## config.mk

```make
export PLATFORM = asap7
export DESIGN_NAME = ttl74x191
export DESIGN_NICKNAME = d
export VERILOG_FILES = /design/src/rtl/ttl_pkg.sv /design/src/rtl/ttl74x191_slice.sv /design/src/rtl/ttl74x191.sv
export SDC_FILE = /design/constraint.sdc
export NUM_CORES = 1
export LEC_CHECK = 0
export BUFFER_PORTS_ARGS = -buffer_cell BUFx2_ASAP7_75t_R
export CAP_MARGIN = 25
export CORE_AREA = 0.5 0.5 4.6 4.8
export CORNER = TC
export DETAILED_ROUTE_END_ITERATION = 10
export DIE_AREA = 0 0 5.1 5.3
export HOLD_SLACK_MARGIN = 6.0
export PLACE_DENSITY = 0.66
export SLEW_MARGIN = 0
export SYNTH_ARGS = -nofsm -noshare
export SYNTH_HDL_FRONTEND = slang
export SYNTH_SLANG_ARGS = --single-unit
```

## constraint.sdc

```tcl
# times in ps, capacitances in fF
create_clock -name clock -period 300 [get_ports clock]
set_input_delay 60 -clock clock [delete_from_list [all_inputs] [get_ports clock]]
set_output_delay 60 -clock clock [all_outputs]
set_load 1 [all_outputs]
```

## src/rtl/ttl_pkg.sv

```systemverilog
// Shared constants for the 74x-style counter family.
//   SLICE_W  : width of one counter slice (one nibble)
//   DIR_UP   : value of 'down' that selects counting up
//   DIR_DOWN : value of 'down' that selects counting down
package ttl_pkg;

  localparam int   SLICE_W  = 4;
  localparam logic DIR_UP   = 1'b0;
  localparam logic DIR_DOWN = 1'b1;

endpackage

```

## src/rtl/ttl74x191_slice.sv

```systemverilog
// One 4-bit synchronous presettable up/down counter slice.
// Ports:
//   clock   : rising-edge clock
//   clr     : asynchronous active-low reset (q -> 0)
//   load    : synchronous parallel load, active-low (highest priority)
//   ent     : count enable / carry-borrow in; also gates rco
//   enp     : parallel count enable; does not gate rco
//   down    : 0 = count up, 1 = count down
//   d       : parallel load data
//   q       : slice value
//   max_min : terminal count for the current direction (ungated)
//   rco     : ent & max_min, feeds the next slice's ent
module ttl74x191_slice
  import ttl_pkg::*;
(
  input  logic               clock,
  input  logic               clr,
  input  logic               load,
  input  logic               ent,
  input  logic               enp,
  input  logic               down,
  input  logic [SLICE_W-1:0] d,
  output logic [SLICE_W-1:0] q,
  output logic               max_min,
  output logic               rco
);

  logic [SLICE_W-1:0] q_q;
  logic [SLICE_W-1:0] q_d;

  always_comb begin
    q_d = q_q;
    if (!load) begin
      q_d = d;
    end else if (ent && enp) begin
      if (down == DIR_DOWN) begin
        q_d = q_q - 1'b1;
      end else begin
        q_d = q_q + 1'b1;
      end
    end
  end

  always_ff @(posedge clock or negedge clr) begin
    if (!clr) begin
      q_q <= '0;
    end else begin
      q_q <= q_d;
    end
  end

  // Terminal value is all-ones going up and zero going down; tracks 'down'
  // combinationally so a direction change is visible in the same cycle.
  assign max_min = (down == DIR_DOWN) ? (q_q == '0) : (q_q == '1);
  assign rco     = ent & max_min;
  assign q       = q_q;

endmodule

```

## src/rtl/ttl74x191.sv

```systemverilog
// WIDTH-bit synchronous presettable up/down counter built from 4-bit slices
// chained through rco, plus a registered wrap pulse.
// Ports:
//   clock   : rising-edge clock
//   clr     : asynchronous active-low reset (q -> 0, wrap -> 0)
//   load    : synchronous parallel load, active-low
//   ent     : count enable / carry-borrow in; also gates rco
//   enp     : parallel count enable; does not gate rco
//   down    : 0 = count up, 1 = count down
//   d       : parallel load data
//   q       : counter value
//   max_min : full-width terminal count for the current direction
//   rco     : ent & max_min (rco of the MSB slice)
//   wrap    : one-cycle pulse after a counting edge that wrapped
module ttl74x191
  import ttl_pkg::*;
#(
  parameter int WIDTH = 4
) (
  input  logic             clock,
  input  logic             clr,
  input  logic             load,
  input  logic             ent,
  input  logic             enp,
  input  logic             down,
  input  logic [WIDTH-1:0] d,
  output logic [WIDTH-1:0] q,
  output logic             max_min,
  output logic             rco,
  output logic             wrap
);

  localparam int NUM_SLICES = WIDTH / SLICE_W;

  generate
    if ((WIDTH % SLICE_W) != 0 || WIDTH < SLICE_W) begin : g_bad_width
      $error("ttl74x191: WIDTH must be a positive multiple of 4");
    end
  endgenerate

  logic [NUM_SLICES-1:0] slice_ent;
  logic [NUM_SLICES-1:0] slice_rco;
  logic [NUM_SLICES-1:0] slice_max_min;

  genvar gi;
  generate
    for (gi = 0; gi < NUM_SLICES; gi++) begin : g_slice
      // Each slice counts only when every lower slice sits at its terminal
      // value; the chained rco carries the AND of ent and those conditions.
      if (gi == 0) begin : g_first
        assign slice_ent[gi] = ent;
      end else begin : g_rest
        assign slice_ent[gi] = slice_rco[gi-1];
      end

      ttl74x191_slice u_slice (
        .clock   (clock),
        .clr     (clr),
        .load    (load),
        .ent     (slice_ent[gi]),
        .enp     (enp),
        .down    (down),
        .d       (d[gi*SLICE_W +: SLICE_W]),
        .q       (q[gi*SLICE_W +: SLICE_W]),
        .max_min (slice_max_min[gi]),
        .rco     (slice_rco[gi])
      );
    end
  endgenerate

  assign max_min = &slice_max_min;
  assign rco     = slice_rco[NUM_SLICES-1];

  // A counting edge taken from the full-width terminal value is exactly a wrap.
  logic wrap_q;
  logic wrap_d;

  always_comb begin
    wrap_d = load & ent & enp & max_min;
  end

  always_ff @(posedge clock or negedge clr) begin
    if (!clr) begin
      wrap_q <= 1'b0;
    end else begin
      wrap_q <= wrap_d;
    end
  end

  assign wrap = wrap_q;

endmodule

```

==> summary.md, run 1 <==
| Metric | Value |
|---|---|
| Power density over cell area | 8530 nW/um2 |
| Most frequently used cell type in the post-synthesis netlist | INVx1_ASAP7_75t_R |
| Cells after synthesis | 40 |
| Remaining global-route overflow | 0 |
| Vias per Instance | 4.844 |
| Cell area after synthesis | 5.249 um2 |
| Synth area leaders | DFFASRHQNx1_ASAP7_75t_R, XNOR2x2_ASAP7_75t_R, AO21x1_ASAP7_75t_R |
| Final period util | 95.01% |
| Sum of buffers and inverters on the critical path | 1 |
| Clock sinks | 5 |
| Biggest area consumer among synthesized cells | DFFASRHQNx1_ASAP7_75t_R |
| DRC marker count from the first detailed-route iteration | 0 |
| Final antenna diode count | 0 |
| Post-synthesis async set-or-reset flop share | 100.0% |
| Critical path endpoint category | primary output |
| Final Hold Viols | 0 |
| Count of hold buffers inserted by post-cts repair | 0 |
| Sequential fraction of the synthesis area | 36.11% |
| Average cell area after synthesis | 0.1312 um2 |
| M4 WL post-DR | 10 um |
| Die Outline Area | 27.03 um2 |
| Maximum level of the CTS H-tree | 1 |
| Layout Utilization | 48.00% |
| Type of element launching the critical path | flip-flop |
| Buffers on Ports | 16 |
| DRC violation count after routing | 0 |
| Number of synthesized register bits | 5 |
| Total power | 0.06716 mW |
| Leak Pwr | 5.128 nW |
| Row Count | 15 |
| Pins over their slew limit | 0 |
| Setup slack of the critical path after layout | 14.96 ps |
| Max-Cap Viols | 0 |
| CP Data Required Time | 240 ps |
| 1st-pass router iterations | 1 |
| Number of nets with antenna violations after routing | 0 |
| Slowest Stage Delay on Critical Path | 76 ps |
| Initial standard-cell utilization of the core | 32.00% |
| Layout net count | 78 |
| Distinct cell type count after synthesis | 19 |
| Peak supply drop | 2.136 mV |
| Buffer cell driving the clock tree root | BUFx2_ASAP7_75t_R |
| Class of the tightest hold or removal check | in -> async |
| Worst max-slew margin expressed relative to the limit | 82.56% |
| Unrepaired setup endpoints after global routing | false |
| Top Family by Delay on Critical Path | flip-flops |
| Run status | finished clean |
| DIE WIDTH | 5.100 um |
| Type of the worst setup path | reg -> out |
| Critical Path Slowest Stage Cell | DFFASRHQNx1_ASAP7_75t_R |
| DIE HEIGHT | 5.300 um |
| Global-route usage over all layers | 5.365% |
| Post-CTS sizing | 0 |
| Top flip-flop cell by instance count after synthesis | DFFASRHQNx1_ASAP7_75t_R |
| Number of buffers between clock root and the deepest sink | 2 |
| Clock period minus final worst setup slack | 285.0 ps |
| Number of fillers in the final layout | 96 |
| Top cell type's share of synthesized area | 36.11% |
| Highest Clock Rate | 3508 MHz |
| Worst setup slack before clock tree synthesis | 43.51 ps |
| Pin count of the biggest net entering global routing | 8 |
| Wire length of the first global-routing pass | 166 um |
| Count of placed standard cells in the final layout, fillers left out | 96 |
| Most common library cells after synthesis | INVx1_ASAP7_75t_R, AO21x1_ASAP7_75t_R, DFFASRHQNx1_ASAP7_75t_R, NOR2x1_ASAP7_75t_R, XNOR2x2_ASAP7_75t_R |
| Synth Warn # | 1 |
| Vias post-DR | 465 |
| Core region area | 16.40 um2 |
| Data arrival at the endpoint of the critical path | 225 ps |
| Final WL | 106 um |
| Clock latency at the later pin of the worst-skew pair | 36 ps |
| Crit-path cells | AND4x1 -> AO32x1 -> AND2x4 -> BUFx2 |
| Vias in the first global route | 431 |
| Worst Tran Pin Value | 55.81 ps |
| Final-layout setup total negative slack | 0 ps |
| Final weighted congestion in routability-driven placement | 0.4722 |
| Average wire length per cell after detail routing | 1.104 um |
| Num ports | 17 |
| Area Overhead vs Synth | 49.99% |
| Setup-violating endpoint count in the final report | 0 |
| Largest fanout of any net on the critical path | 4 |
| Hpwl dp | 85.50 um |
| Num CTS Buffers | 3 |
| M3 wirelength from detailed routing | 53 um |
| Clock tree from TritonCTS | done |
| Final Skew | 2.196 ps |
| Clock slew at the register clock pins of the worst setup and hold paths | 13 ps |
| Routed length on M2 | 35 um |
| Placed Instances | 89 |
| Slack of the worst reg-to-reg path | 59 ps |
| Post-CTS setup buffer count | 0 |
| Share of cells above drive strength 1 | 46.97% |
## logic make-up after synthesis
group           count (synthesis)  share of synthesized area [%]
flops                           5                          36.11
compound gates                  7                          12.78
other cells                     1                         0.8333
buf+inv                         8                          8.611
xor+xnor                        3                          9.167
fa+ha+maj                       1                          3.889
simple gates                   15                          28.61
## cell type report
type / count / area, um2 / area share (%)
tie cells: 5 / 0.2187 / 2.778
inverters: 7 / 0.3062 / 3.889
repair buffers: 19 / 1.429 / 18.15
well taps: 30 / 0.8748 / 11.11
multi-input cells: 26 / 2.858 / 36.30
flip-flops and latches: 5 / 1.895 / 24.07
clock buffers: 4 / 0.2916 / 3.704
## stage by stage
step | hold WS [ps] | area (um2)
final | 16.53 | 7.873
after global placement | 56.58 | 7.319
after floorplan | 38.84 | 5.424
after detailed placement | 56.86 | 7.319
after global routing | 13.88 | 7.873
after CTS | 16.84 | 7.611
## state kept, by name, indices dropped and copies added, names as in the netlist
name / cells
wrap: 1
g_slice.u_slice.q: 4
## final timing paths
path	start	to	depth (start not counted)
worst max-delay path	g_slice[0].u_slice.q[0]	rco	4
worst min-delay path	clr	g_slice[0].u_slice.q[2]	1
worst max register to register	g_slice[0].u_slice.q[1]	g_slice[0].u_slice.q[2]	6
worst min register to register	g_slice[0].u_slice.q[3]	g_slice[0].u_slice.q[3]	2
max in group asynchronous	clr	g_slice[0].u_slice.q[3]	1
min in group clock	enp	wrap	2
## worst register-to-register path, stage delays in order (launching register included)
cell and delay (ps):
DFFASRHQNx1_ASAP7_75t_R 74, BUFx3_ASAP7_75t_R 30, FAx1_ASAP7_75t_R 23, XNOR2x2_ASAP7_75t_R 42, NOR2x1_ASAP7_75t_R 12, XNOR2x2_ASAP7_75t_R 36
AO21x1_ASAP7_75t_R 20
## power by group
part | leakage (nW) | switching [mW] | internal [mW]
Combinational | 4.01 | 0.0101 | 0.0138
Clock | 0.273 | 0.00847 | 0.0133
Sequential | 0.850 | 0.00356 | 0.0179
Total | 5.13 | 0.0221 | 0.0450
## metal layers
| metal | up-vias | GRT usage, % | part of all wire, % |
|---|---|---|---|
| M1 | 174 | - | - |
| M2 | 243 | 10.84 | 33 |
| M3 | 34 | 9.914 | 50 |
| M4 | 14 | 3.009 | 9.4 |
| M5 | 0 | 2.829 | 6.6 |
| M6 | 0 | 0 | 0 |
| M7 | - | 0 | 0 |
## cells in the final DEF, fill, tap and decap left out
| master | count |
|---|---|
| AND5x1_ASAP7_75t_R | 1 |
| AO21x1_ASAP7_75t_R | 5 |
| AND3x1_ASAP7_75t_R | 1 |
| NOR3x1_ASAP7_75t_R | 1 |
| XNOR2x2_ASAP7_75t_R | 3 |
| BUFx2_ASAP7_75t_R | 20 |
| TIEHIx1_ASAP7_75t_R | 5 |
| AO32x1_ASAP7_75t_R | 1 |
| OR3x1_ASAP7_75t_R | 1 |
| BUFx3_ASAP7_75t_R | 3 |
| NOR2x1_ASAP7_75t_R | 4 |
| AND3x2_ASAP7_75t_R | 1 |
| NAND2x1_ASAP7_75t_R | 2 |
| AND4x1_ASAP7_75t_R | 1 |
| INVx1_ASAP7_75t_R | 7 |
| DFFASRHQNx1_ASAP7_75t_R | 5 |
| FAx1_ASAP7_75t_R | 1 |
| OA211x2_ASAP7_75t_R | 1 |
| AND2x2_ASAP7_75t_R | 2 |
| AND2x4_ASAP7_75t_R | 1 |
Note: power is estimated with default switching activity, not from simulation.
==> run 2: changes to the inputs <==
--- a/config.mk
+++ b/config.mk
@@ -13,6 +13,7 @@
 export DIE_AREA = 0 0 5.1 5.3
 export HOLD_SLACK_MARGIN = 6.0
 export PLACE_DENSITY = 0.66
+export REMOVE_ABC_BUFFERS = 1
 export SLEW_MARGIN = 0
 export SYNTH_ARGS = -nofsm -noshare
 export SYNTH_HDL_FRONTEND = slang
==> summary.md, run 2 (synthesized netlist as in run 1, its figures left out) <==
| Metric | Value |
|---|---|
| Run status | finished clean |
| Peak supply drop | 1.873 mV (-12%) |
| Vias per Instance | 4.564 (-5.8%) |
| Pin count of the biggest net entering global routing | 8 (unchanged) |
| Part of the total power dissipated in the clock network | 32.8% (+0.3 points) |
| Pins over their slew limit | 0 (unchanged) |
| Placed Instances | 90 (+1.1%) |
| Final Hold Viols | 0 (unchanged) |
| Tightest hold margin | 15.75 ps (-0.7804 ps) |
| DIE HEIGHT | 5.300 um (unchanged) |
| Final-layout setup total negative slack | 0 ps (unchanged) |
| Multi-input logic area | 2.858 um2 (unchanged) |
| Type of element launching the critical path | flip-flop |
| Number of nets with antenna violations after routing | 0 (unchanged) |
| Int Power | 0.04394 mW (-2.4%) |
| Number of fillers in the final layout | 103 (+7.3%) |
| Worst setup slack before clock tree synthesis | 53.58 ps (+10.07 ps) |
| Highest Clock Rate | 3498 MHz (-0.28%) |
| Worst max-slew margin expressed relative to the limit | 81.51% (-1.0 points) |
| Max-Cap Viols | 0 (unchanged) |
| Worst Tran Pin Value | 59.16 ps (+3.349 ps) |
| 1st-pass router iterations | 1 (unchanged) |
| DRC marker count from the first detailed-route iteration | 0 (unchanged) |
| Total power | 0.06490 mW (-3.4%) |
| Net switching power of the design | 0.02095 mW (-5.2%) |
| Sequential share of power | 33.3% (+1.3 points) |
| Count of placed standard cells in the final layout, fillers left out | 94 (-2.1%) |
| Most frequent cells in the layout | BUFx2_ASAP7_75t_R, INVx1_ASAP7_75t_R, AO21x1_ASAP7_75t_R, DFFASRHQNx1_ASAP7_75t_R, TIEHIx1_ASAP7_75t_R |
| Final WL | 93 um (-12%) |
| Placed instance area | 7.407 um2 (+1.2%) |
| Clock period minus final worst setup slack | 285.8 ps (+0.8022 ps) |
| Num ports | 17 (unchanged) |
| Largest register FFs | 4 (unchanged) |
| Post-CTS sizing | 0 (unchanged) |
| Clock tree from TritonCTS | done |
| Setup slack of the critical path after layout | 14.15 ps (-0.8022 ps) |
| Wire length of the first global-routing pass | 160 um (-3.6%) |
| Remaining global-route overflow | 0 (unchanged) |
| Global-route usage over all layers | 5.313% (-0.051 points) |
| Post-CTS setup buffer count | 0 (unchanged) |
| Die Outline Area | 27.03 um2 (unchanged) |
| Buffers on Ports | 16 (unchanged) |
| Clock latency at the later pin of the worst-skew pair | 36 ps (about the same) |
| Final weighted congestion in routability-driven placement | 0.4933 (+4.5%) |
| Num CTS Buffers | 3 (unchanged) |
| Share of cells above drive strength 1 | 45.31% (-1.7 points) |
| Final cell area excluding filler cells | 7.698 um2 (-2.2%) |
| Vias post-DR | 429 (-7.7%) |
| Layout Utilization | 46.93% (-1.1 points) |
| Final Skew | 1.885 ps (-0.3107 ps) |
| Unrepaired setup endpoints after global routing | false |
| Hpwl dp | 81.40 um (-4.8%) |
| Initial standard-cell utilization of the core | 32.00% (unchanged) |
| Number of buffers between clock root and the deepest sink | 2 (unchanged) |
| Data arrival at the endpoint of the critical path | 226 ps (about the same) |
| Count of hold buffers inserted by post-cts repair | 0 (unchanged) |
| Leak Pwr | 4.920 nW (-4.1%) |
| Core region area | 16.40 um2 (unchanged) |
| Share of power burned in combinational logic | 33.9% (-1.6 points) |
| Switching power share of the total | 32.28% (-0.64 points) |
| Average wire length per cell after detail routing | 0.9894 um (-10%) |
| CP Data Required Time | 240 ps (about the same) |
| Maximum level of the CTS H-tree | 1 (unchanged) |
| Clock slew at the register clock pins of the worst setup and hold paths | 12 ps (about the same) |
| Area taken by flip-flops and latches | 1.895 um2 (unchanged) |
| Commonest non-fill, non-tap cell in the layout | BUFx2_ASAP7_75t_R |
| Layout net count | 76 (-2.6%) |
| Largest fanout of any net on the critical path | 4 (unchanged) |
| Setup-violating endpoint count in the final report | 0 (unchanged) |
| Buffer cell driving the clock tree root | BUFx2_ASAP7_75t_R |
| Class of the tightest hold or removal check | in -> async |
| DRC violation count after routing | 0 (unchanged) |
| Type of the worst setup path | reg -> out |
| DIE WIDTH | 5.100 um (unchanged) |
| Area Overhead vs Synth | 46.66% |
| Row Count | 15 (unchanged) |
| Final period util | 95.28% (+0.27 points) |
| Power density over cell area | 8431 nW/um2 (-1.2%) |
| Vias in the first global route | 423 (-1.9%) |
| Final antenna diode count | 0 (unchanged) |
| Critical path endpoint category | primary output |
| Clock sinks | 5 (unchanged) |
[run 2: final timing paths]
| path | end | cells after the start | slack, ps | from |
|---|---|---|---|---|
| max | rco | 4 | 14 | g_slice[0].u_slice.q[0] |
| min | g_slice[0].u_slice.q[0] | 1 | 16 | clr |
| max reg2reg | g_slice[0].u_slice.q[2] | 6 | 54 | g_slice[0].u_slice.q[1] |
| min reg2reg | g_slice[0].u_slice.q[3] | 2 | 101 | g_slice[0].u_slice.q[3] |
| max in group asynchronous | wrap | 1 | 269 | clr |
| min in group clock | g_slice[0].u_slice.q[1] | 2 | 44 | d[1] |
[run 2: routing by layer]
metal	wire length [um]	global-route usage (%)	vias up
M4	7	1.062	13
M5	10	5.657	0
M2	33	10.93	222
M6	0	0	0
M7	0	0	-
M3	42	8.935	24
M1	-	-	170
[run 2: power groups by stage]
stage,logic [mW],clock network (mW),registers [mW]
4_1_cts,0.0222,0.0214,0.0216
6_report,0.0220,0.0213,0.0216
2_1_floorplan,0.0143,0,0.0218
5_1_grt,0.0233,0.0228,0.0219
3_3_place_gp,0.0220,0,0.0219
3_5_place_dp,0.0221,0,0.0219
[run 2: cell type report]
type	count	area share, %
multi-input cells	26	37.12
well taps	30	11.36
clock buffers	4	3.788
tie cells	5	2.841
inverters	7	3.977
flip-flops and latches	5	24.62
repair buffers	17	16.29
[run 2: worst max-delay path: stages, from the launching register on]
cell                     delay (ps)
DFFASRHQNx1_ASAP7_75t_R          77
AND4x1_ASAP7_75t_R               39
AO32x1_ASAP7_75t_R               32
AND2x4_ASAP7_75t_R               22
BUFx2_ASAP7_75t_R                18
